<file path="config.mk">
export PLATFORM = ihp-sg13g2
export DESIGN_NAME = scan_display_arbiter
export DESIGN_NICKNAME = d
export VERILOG_FILES = /design/src/rtl/scan_display_arbiter.sv
export SDC_FILE = /design/constraint.sdc
export NUM_CORES = 1
export LEC_CHECK = 0
export ABC_CLOCK_PERIOD_IN_PS = 1300
export BUFFER_PORTS_ARGS = -buffer_cell sg13g2_buf_2
export CAP_MARGIN = 15
export CORE_UTILIZATION = 45
export DETAILED_ROUTE_END_ITERATION = 10
export GPL_TIMING_DRIVEN = 0
export PLACE_DENSITY = 0.72
export SYNTH_ARGS = -nofsm -noshare
export SYNTH_HDL_FRONTEND = slang
export SYNTH_SLANG_ARGS = --single-unit
</file>
<file path="constraint.sdc">
create_clock -name Clk -period 1.3 [get_ports Clk]
set_clock_uncertainty 0.05 [all_clocks]
set_input_delay 0 -clock Clk [delete_from_list [all_inputs] [get_ports Clk]]
set_output_delay 0 -clock Clk [all_outputs]
set_load 0.03 [all_outputs]
</file>
<file path="src/rtl/scan_display_arbiter.sv">
// Multiplexed 4-digit display scanner shared by two requesters.
// Ownership and the digit snapshot are re-arbitrated only at frame boundaries.
module scan_display_arbiter #(
  parameter int          SCAN_DIV = 4,
  parameter int          BLANK    = 1,
  parameter logic [15:0] IDLE_PAT = 16'h0000
) (
  input  logic        Clk,
  input  logic        Reset,
  input  logic        Req_a,
  input  logic [15:0] Data_a,
  input  logic        Req_b,
  input  logic [15:0] Data_b,
  output logic [3:0]  Seg,
  output logic [3:0]  Sl,
  output logic        Gnt_a,
  output logic        Gnt_b,
  output logic        Frame_done
);

  localparam int SW = (SCAN_DIV > 1) ? $clog2(SCAN_DIV) : 1;
  localparam logic [SW-1:0] SLOT_LAST = SW'(SCAN_DIV - 1);
  localparam logic [SW-1:0] BLANK_V   = SW'(BLANK);

  typedef enum logic [1:0] {
    OWN_NONE = 2'd0,
    OWN_A    = 2'd1,
    OWN_B    = 2'd2
  } owner_t;

  logic [SW-1:0] slot;
  logic [1:0]    idx;
  owner_t        owner, owner_nxt;
  logic [15:0]   snap, snap_nxt;
  logic          slot_last;
  logic          frame_end;
  logic          in_blank;

  assign slot_last = (slot == SLOT_LAST);
  assign frame_end = slot_last && (idx == 2'd3);
  assign in_blank  = (BLANK != 0) && (slot < BLANK_V);

  always_ff @(posedge Clk) begin
    if (Reset) begin
      slot  <= '0;
      idx   <= '0;
      owner <= OWN_NONE;
      snap  <= IDLE_PAT;
    end else begin
      slot  <= slot_last ? '0 : slot + 1'b1;
      if (slot_last)
        idx <= idx + 2'd1;
      owner <= owner_nxt;
      snap  <= snap_nxt;
    end
  end

  // Contention alternates away from the current owner; a fresh start favours A
  always_comb begin
    owner_nxt = owner;
    snap_nxt  = snap;
    if (frame_end) begin
      unique case ({Req_a, Req_b})
        2'b10:   owner_nxt = OWN_A;
        2'b01:   owner_nxt = OWN_B;
        2'b11:   owner_nxt = (owner == OWN_A) ? OWN_B : OWN_A;
        default: owner_nxt = OWN_NONE;
      endcase
      case (owner_nxt)
        OWN_A:   snap_nxt = Data_a;
        OWN_B:   snap_nxt = Data_b;
        default: snap_nxt = IDLE_PAT;
      endcase
    end
  end

  always_comb begin
    Seg = 4'h0;
    Sl  = 4'b1111;
    if (!in_blank) begin
      Seg = snap[4*idx +: 4];
      Sl  = ~(4'b0001 << idx);
    end
  end

  assign Gnt_a      = (owner == OWN_A);
  assign Gnt_b      = (owner == OWN_B);
  assign Frame_done = frame_end;

endmodule

</file>
==> impl_metrics.tcl, run 1 <==
set metrics [dict create \
    status "finished clean" \
    dp_slack_ps -649 \
    cp_max_fo 8 \
    layout.nets 269 \
    grt_setup_unrepaired "no" \
    min-delay-start "Data_b[0]" \
    fin_crit_ps 1180 \
    cts.sinks 22 \
    dr_total_vias 1234 \
    grt_pass1_wl_um 8740 \
    seqCellArea_um2 1080 \
    reg2reg_from "owner[1]" \
    worstRegToRegCells 6 \
    root_buffer "buf_4" \
    stdcell_count 233 \
    tns_ps 0 \
    design.core.area_um2 4800 \
    die_area_um2 11300 \
    worstMarginPinSlew_ps 206 \
    multiInputGateArea_um2 942 \
    crit_arrival_ps 1190 \
    num-fill-cells 207 \
    place_area_um2 2920 \
    start_util_pct 47.6 \
    ant_nets 0 \
    final_common_cell "buf_2" \
    drv_fanout 0 \
    max-slew-margin-rel_pct 91.8 \
    crit_chain "nand2b_1 > a21oi_2 > buf_4 > buf_2 > a221oi_1 > nor3_1" \
    hold_viol 0 \
    setup_violations 0 \
    grt_pass1_vias 1347 \
    ios 47 \
    p_leak_nw 115 \
    port-buffer-count 46 \
    critical-path-max-stage-delay_ps 190 \
    synthCells 120 \
    cts_buffer_depth 2 \
    cts_tree "done" \
    r2r_slack_ps 120 \
    viasPerCell 5.30 \
    syn_avg_cell_area_um2 19.1 \
    synthDistinctLibCells 23 \
    cap_violations 0 \
    chipWidth_um 106 \
    synth-seq-cells 22 \
    synth_seq_area_share_pct 47.1 \
    die_h_um 106 \
    antenna_found_initial 0 \
    grtUsageTotal_pct 7.33 \
    drt-total-wl_um 5540 \
    place.gp.congestion 0.556 \
    layout_common_cells "buf_2, tiehi, nor2_1, dfrbpq_1, dlygate4sd3_1" \
    yosys_warnings 1 \
    period_share_pct 91.0 \
    hpwl_um 4150 \
    htreeDepth 2 \
    end_kind "flip-flop" \
    first_iter_violations 83 \
    overflow 0 \
    dp.cells 196 \
    hold_class "primary input to flip-flop" \
    clock_latency_ps 190 \
    setup_ws_ps 117 \
    r2r_end "snap[14]" \
    final_area_um2 3460 \
    drt-wirelength-per-cell_um 23.8 \
    min_path_cells 3 \
    critPathLaunchType "flip-flop" \
    drt_first_pass_iters 4 \
    fp-row-count 18 \
    p_per_area_nw_per_um2 402 \
    ir_drop_uv 2730 \
    syn2layout_area_growth_pct 51.3 \
    grt_max_degree 9 \
    netlist_area_um2 2290 \
    hold_end "snap[0]" \
    worstPathRequired_ps 1310 \
    antennaDiodeCount 0 \
    max_freq_ghz 0.846 \
    critPathKind "flip-flop to flip-flop" \
    maxSlewViolCount 0 \
    cts_made_buffers 5 \
    drc 0 \
    drive_gt1_share_pct 30.9 \
    n_tap_cell 0 \
    clkSlewWorstSetupHoldPaths_ps 40 \
    cpMaxStageDelayCell "dfrbpq_1" \
]
==> layout make-up <==
cell class              instances  share of cell area (%)
inverters                       5                    1.15
clock inverters                 2                   0.315
plain buffers                   8                    4.83
clock buffers                   5                    2.10
multi-input cells              82                    27.2
flip-flops and latches         22                    31.3
repair buffers                 87                    28.5
tie cells                      22                    4.62
==> cell usage after synthesis (all sizes together) <==
master	number	area share, %
nor3	16	6.3
nand2b	1	0.40
a21oi	4	2.1
xnor2	2	1.3
nand2	7	2.2
nor2	20	6.3
dfrbpq	22	47
tiehi	1	0.32
a221oi	16	10
dlygate4sd2	1	0.63
buf	9	9.7
nor2b	2	0.79
or2	2	0.79
xor2	1	0.63
nand3	3	1.2
mux4	4	6.7
and2	4	1.6
inv	5	1.7
==> registers in the layout, summed over array words and instances (netlist names) <==
| register | cells |
|---|---|
| owner | 2 |
| slot | 2 |
| idx | 2 |
| snap | 16 |
==> how the worst max path moves through the flow <==
stage | startpoint | endpoint | cells after the start
5_1_grt | owner[1] | snap[14] | 6
2_1_floorplan | owner[1] | snap[10] | 6
3_5_place_dp | idx[0] | snap[13] | 12
4_1_cts | idx[0] | idx[1] | 14
3_3_place_gp | idx[0] | snap[12] | 7
6_report | owner[1] | snap[14] | 6
==> metrics by stage <==
step	util [%]	power (mW)	hold WS, ps
after floorplan	-	1.00	8.72
after global placement	59.5	1.05	93.2
after detailed placement	60.8	1.06	95.3
after CTS	71.3	1.39	0.169
final	72.0	1.39	2.75
after global routing	72.0	1.44	3.56
==> routing by layer <==
layer | vias up | GRT usage (%) | wire (um)
Metal1 | 662 | - | -
Metal2 | 560 | 19.7 | 3150
Metal3 | 12 | 10.7 | 2340
Metal4 | 0 | 0 | 52
Metal5 | - | 0 | 0
==> worst max-delay path: cells and delay by family (launching register included) <==
family | cells | cell delay [ps]
buffers and inverters | 2 | 280
DFF | 1 | 190
and+or+nand+nor | 2 | 230
AOI/OAI and AO/OA | 2 | 300
==> timing repair <==
action | CTS | global route
hold buffers | 19 | 0
hold endpoints to repair | 12 | 0
setup endpoints to repair | 19 | 11
setup buffers | 10 | 7
gates resized for setup | 14 | 8
pin swaps | 1 | 3
==> logic make-up (layout without fill, tap and decap cells) <==
family	after synthesis	after routing	synth area share [%]
other	1	22	0.317
AND/OR/NAND/NOR	55	55	19.7
AO/OA/AOI/OAI	20	20	12.2
XOR/XNOR	3	3	1.90
buffers and inverters	15	107	12.1
flip-flops	22	22	47.1
multiplexers	4	4	6.67
==> report_power, final <==
group          internal, mW  switching [mW]
combinational        0.0953          0.0658
sequential            0.923         0.00667
clock                 0.146           0.152
total                  1.16           0.224
(Power assumes the default switching activity.)
==> run 2: changes to the inputs <==
CORE_UTILIZATION = 51   (was 45)
PLACE_DENSITY = 0.81   (was 0.72)
==> run 2 against run 1 <==
Net effect:
- first-iteration DRC count rose by 95%
- hold slack improved by 7.0 ps
- sequential cell count did not move
- non-clock buffer count up 5
- global-route usage increased by 0.96 points
- maximum frequency fell by 5.4%
- count of clock-buffer cells in the layout is the same
==> impl_metrics.tcl, run 2 (same netlist as run 1, synthesis figures left out) <==
set metrics [dict create \
    root_buffer "buf_2" \
    crit_chain "nand2b_1 > a21oi_2 > buf_4 > buf_2 > a221oi_1 > nor3_1" \
    drt_first_pass_iters 4 \
    max-slew-margin-rel_pct 92.2 \
    num-fill-cells 146 \
    largest_reg_flops 16 \
    worstPathRequired_ps 1310 \
    setup_violations 0 \
    crit_family "compound AO/OA/AOI/OAI gates" \
    grt_pass1_wl_um 9250 \
    largest-register "snap" \
    viasPerCell 5.67 \
    crit_end "snap[2]" \
    critPathLaunchType "flip-flop" \
    clkSlewWorstSetupHoldPaths_ps 70 \
    die_h_um 102 \
    ant_nets 0 \
    ios 47 \
    htreeDepth 2 \
    status "finished clean" \
    fp-row-count 17 \
    first_iter_violations 162 \
    period_share_pct 96.1 \
    p_per_area_nw_per_um2 378 \
    crit_buf_inv 2 \
    grt_max_degree 9 \
    syn2layout_area_growth_pct 52.6 \
    worstMarginPinSlew_ps 196 \
    final_common_cell "buf_2" \
    design.core.area_um2 4260 \
    max_freq_ghz 0.800 \
    worstRegToRegCells 6 \
    cap_violations 0 \
    r2r_end "snap[2]" \
    antennaDiodeCount 0 \
    hpwl_um 4150 \
    grtUsageTotal_pct 8.29 \
    drt-total-wl_um 6260 \
    port-buffer-count 46 \
    dr_total_vias 1349 \
    layout_common_cells "buf_2, dlygate4sd3_1, tiehi" \
    cts_made_buffers 5 \
    critPathKind "flip-flop to flip-flop" \
    p_leak_nw 81.9 \
    fin_crit_ps 1250 \
    setup_ws_ps 50.2 \
    r2r_slack_ps 50 \
    cpMaxStageDelayCell "dfrbpq_1" \
    crit_path_start "owner[1]" \
    drv_fanout 0 \
    whs_ps 9.75 \
    crit_arrival_ps 1260 \
    multiInputGateArea_um2 934 \
    drt-wirelength-per-cell_um 26.3 \
    drc 0 \
    overflow 0 \
    layout.nets 274 \
    cts_buffer_depth 2 \
    place.gp.congestion 0.564 \
    cp.depth 6 \
    die_area_um2 10400 \
    place_area_um2 2920 \
    hold_class "primary input to flip-flop" \
    maxSlewViolCount 0 \
    clock_latency_ps 200 \
    end_kind "flip-flop" \
    grt_pass1_vias 1313 \
    ir_drop_uv 3430 \
    cts.sinks 22 \
    critical-path-max-stage-delay_ps 210 \
    start_util_pct 53.7 \
    cp_max_fo 8 \
    antenna_found_initial 0 \
    dp_slack_ps -668 \
    final_area_um2 3490 \
    chipWidth_um 102 \
    cts_tree "done" \
    drive_gt1_share_pct 29.4 \
    reg2reg_from "owner[1]" \
    hold_viol 0 \
    seqCellArea_um2 1080 \
    n_tap_cell 0 \
]
run 2: how the worst min path moves through the flow:
stage / from / to / cells past startpoint
finish: Data_b[11] / snap[11] / 3
global route: Data_b[3] / snap[3] / 3
CTS: Data_a[10] / snap[10] / 3
detailed placement: Reset / snap[4] / 2
global placement: Reset / snap[4] / 2
floorplan: Reset / snap[3] / 1
run 2: metal layers:
metal   share of wire (%)  wire, um  vias up  global-route usage [%]
Metal2                 52      3270      613                    22.8
Metal3                 40      2490       66                    11.3
Metal1                  -         -      667                       -
Metal4                7.3       459        3                   0.794
Metal5               0.59        37        -                       0
run 2: cell type report:
type / count / area share, %
Clock buffer: 5 / 1.30
Clock inverter: 2 / 0.312
Buffer: 8 / 4.78
Inverter: 5 / 1.14
Sequential cell: 22 / 31.0
Tie cell: 22 / 4.58
Multi-Input combinational cell: 82 / 26.8
Timing Repair Buffer: 92 / 30.1
run 2: report_power, final:
part / total [mW] / internal [mW] / switching (mW)
logic: 0.168 / 0.0992 / 0.0690
registers: 0.921 / 0.917 / 0.00485
clock network: 0.230 / 0.0817 / 0.148
run 2: what timing repair did:
item / 4_1_cts / 5_1_grt
resized for setup: 16 / 6
setup endpoints to repair: 19 / 10
hold buffers: 23 / 1
setup buffers: 3 / 11
endpoints found under the hold margin: 14 / 1
pin swaps: 3 / 4
run 2: stage by stage:
step | power, mW | TNS (ps) | std cells | utilization [%]
CTS | 1.31 | 0 | 228 | 80.9
global route | 1.37 | -7.11 | 238 | 82.0
global placement | 1.05 | 0 | 187 | 67.1
detailed placement | 1.06 | -9040 | 196 | 68.6
finish | 1.32 | 0 | 238 | 82.0
floorplan | 1.00 | 0 | 141 | -
run 2: tightest hold or removal path, cell delays in order:
cell	delay, ps
buf_2	60
a221oi_1	120
nor3_1	50
==> run 3: changes to the inputs <==
==> constraint.sdc (replaced) <==
create_clock -name Clk -period 1.3 [get_ports Clk]
set_clock_uncertainty 0.05 [all_clocks]
set_input_delay 0.26 -clock Clk [delete_from_list [all_inputs] [get_ports Clk]]
set_output_delay 0.26 -clock Clk [all_outputs]
set_load 0.03 [all_outputs]
==> run 3 against run 2 <==
Net effect:
- sequential share of layout area grew 4.1 points
- non-clock buffer count decreased by 25
- clock power about the same
- sequential power about the same
- final cell count fell by 11%
- sequential cell count did not move
- utilization is 9.4 points lower
- combinational power fell by 26%
- worst setup slack worse by 10 ps
- die area did not move
- largest power group unchanged
- highest routed layer is now Metal4
==> impl_metrics.tcl, run 3 (same netlist as run 1, synthesis figures left out) <==
set metrics [dict create \
    antenna_found_initial 0 \
    fin_util_pct 72.6 \
    syn2layout_area_growth_pct 35.2 \
    period_share_pct 96.9 \
    layout_common_cells "buf_2, tiehi, nor2_1" \
    grtUsageTotal_pct 7.94 \
    final_common_cell "buf_2" \
    drc 0 \
    die_area_um2 10400 \
    cpMaxStageDelayCell "mux4_1" \
    crit_arrival_ps 950 \
    r2r_end "snap[15]" \
    wl_metal2_um 3110 \
    crit_path_start "idx[0]" \
    ios 47 \
    maxSlewViolCount 0 \
    crit_end "Seg[3]" \
    tns_ps 0 \
    clkSlewWorstSetupHoldPaths_ps 70 \
    port-buffer-count 46 \
    cp_max_fo 7 \
    setup_violations 0 \
    critical-path-max-stage-delay_ps 230 \
    root_buffer "buf_2" \
    layout.nets 249 \
    hpwl_um 4150 \
    htreeDepth 2 \
    grt_max_degree 9 \
    viasPerCell 5.66 \
    setup_ws_ps 39.8 \
    top_layer "Metal4" \
    crit_chain "buf_4 > mux4_1 > and2_1 > buf_2" \
    cap_violations 0 \
    seqCellArea_um2 1090 \
    crit_buf_inv 2 \
    drt-wirelength-per-cell_um 26.4 \
    wl_metal4_um 166 \
    p_leak_nw 94.8 \
    overflow 0 \
    drt-total-wl_um 5630 \
    max_freq_ghz 0.794 \
    start_util_pct 53.7 \
    largest-register "snap" \
    cts.sinks 22 \
    largest_reg_flops 16 \
    drive_gt1_share_pct 33.8 \
    reg2reg_from "slot[0]" \
    chipWidth_um 102 \
    clock_latency_ps 210 \
    num-fill-cells 193 \
    die_h_um 102 \
    ir_drop_uv 2620 \
    antennaDiodeCount 0 \
    p_per_area_nw_per_um2 412 \
    max-slew-margin-rel_pct 92.2 \
    worstPathRequired_ps 990 \
    grt_pass1_wl_um 8830 \
    place.gp.congestion 0.564 \
    r2r_slack_ps 80 \
    critPathKind "flip-flop to primary output" \
    hold_class "primary input to flip-flop" \
    ant_nets 0 \
    cts_tree "done" \
    design.core.area_um2 4260 \
    cts_buffer_depth 2 \
    multiInputGateArea_um2 934 \
    cts_made_buffers 5 \
    grt_setup_unrepaired "yes" \
    crit_family "multiplexers" \
    worstRegToRegCells 8 \
    dp_slack_ps -668 \
    wl_metal3_um 2360 \
    n_tap_cell 0 \
    dr_total_vias 1205 \
    end_kind "primary output" \
    fp-row-count 17 \
    drv_fanout 0 \
    critPathLaunchType "flip-flop" \
    fin_crit_ps 1260 \
    cp.depth 4 \
    hold_buffers 0 \
    worstMarginPinSlew_ps 197 \
    status "finished clean" \
    drt_first_pass_iters 4 \
    grt_pass1_vias 1251 \
    hold_viol 0 \
    first_iter_violations 114 \
]
[run 3: cell types whose count changed in the layout (fill, tap and decap cells not counted), sizes merged]
cell,previous run,this run
buf,80,79
dlygate4sd3,24,0
[run 3: power by group]
group          total, mW  internal (mW)  switching, mW
Sequential         0.922          0.918        0.00365
Combinational      0.125         0.0619         0.0630
Clock              0.227         0.0815          0.145
[run 3: per-layer routing]
layer | track usage [%] | vias to the layer above
Metal3 | 11.3 | 38
Metal2 | 21.9 | 549
Metal1 | - | 618
Metal4 | 0 | 0
Metal5 | 0 | -
[run 3: final cells by class]
class | instances | share of cell area [%]
Buffer | 8 | 5.93
Clock buffer | 5 | 1.47
Clock inverter | 2 | 0.352
Inverter | 5 | 1.29
Multi-Input combinational cell | 82 | 30.2
Sequential cell | 22 | 35.1
Tie cell | 22 | 5.17
Timing Repair Buffer | 67 | 20.4
[run 3: how the worst min path moves through the flow]
stage / from / endpoint / slack [ps] / depth (start not counted)
after floorplan: slot[0] / slot[0] / 230 / 1
after global placement: owner[1] / owner[1] / 240 / 2
after detailed placement: snap[12] / snap[12] / 250 / 2
after CTS: Reset / snap[4] / 140 / 2
after global routing: Reset / snap[4] / 110 / 2
final: Reset / snap[4] / 140 / 2
[run 3: through the flow]
step | power [mW] | cells | hold WS, ps | area, um^2
finish | 1.27 | 213 | 141 | 3090
global route | 1.32 | 213 | 111 | 3090
CTS | 1.27 | 207 | 136 | 3130
detailed placement | 1.06 | 196 | 249 | 2920
global placement | 1.05 | 187 | 241 | 2860
floorplan | 1.00 | 141 | 229 | 2440
[run 3: worst reg2reg max path: stages, from the launching register on]
cell and delay [ps]:
dfrbpq_2 220, nand3_1 120, or2_1 150, buf_8 90, buf_4 90, buf_8 80, buf_4 100, a221oi_1 120
nor3_2 80
[run 3: repair_timing]
action                                  4_1_cts  5_1_grt
gates resized for setup                      19        9
hold endpoints to repair                      0        0
cloned                                        0        0
endpoints found under the setup margin       26       22
setup buffers                                 6        9
pin swaps                                     2        4
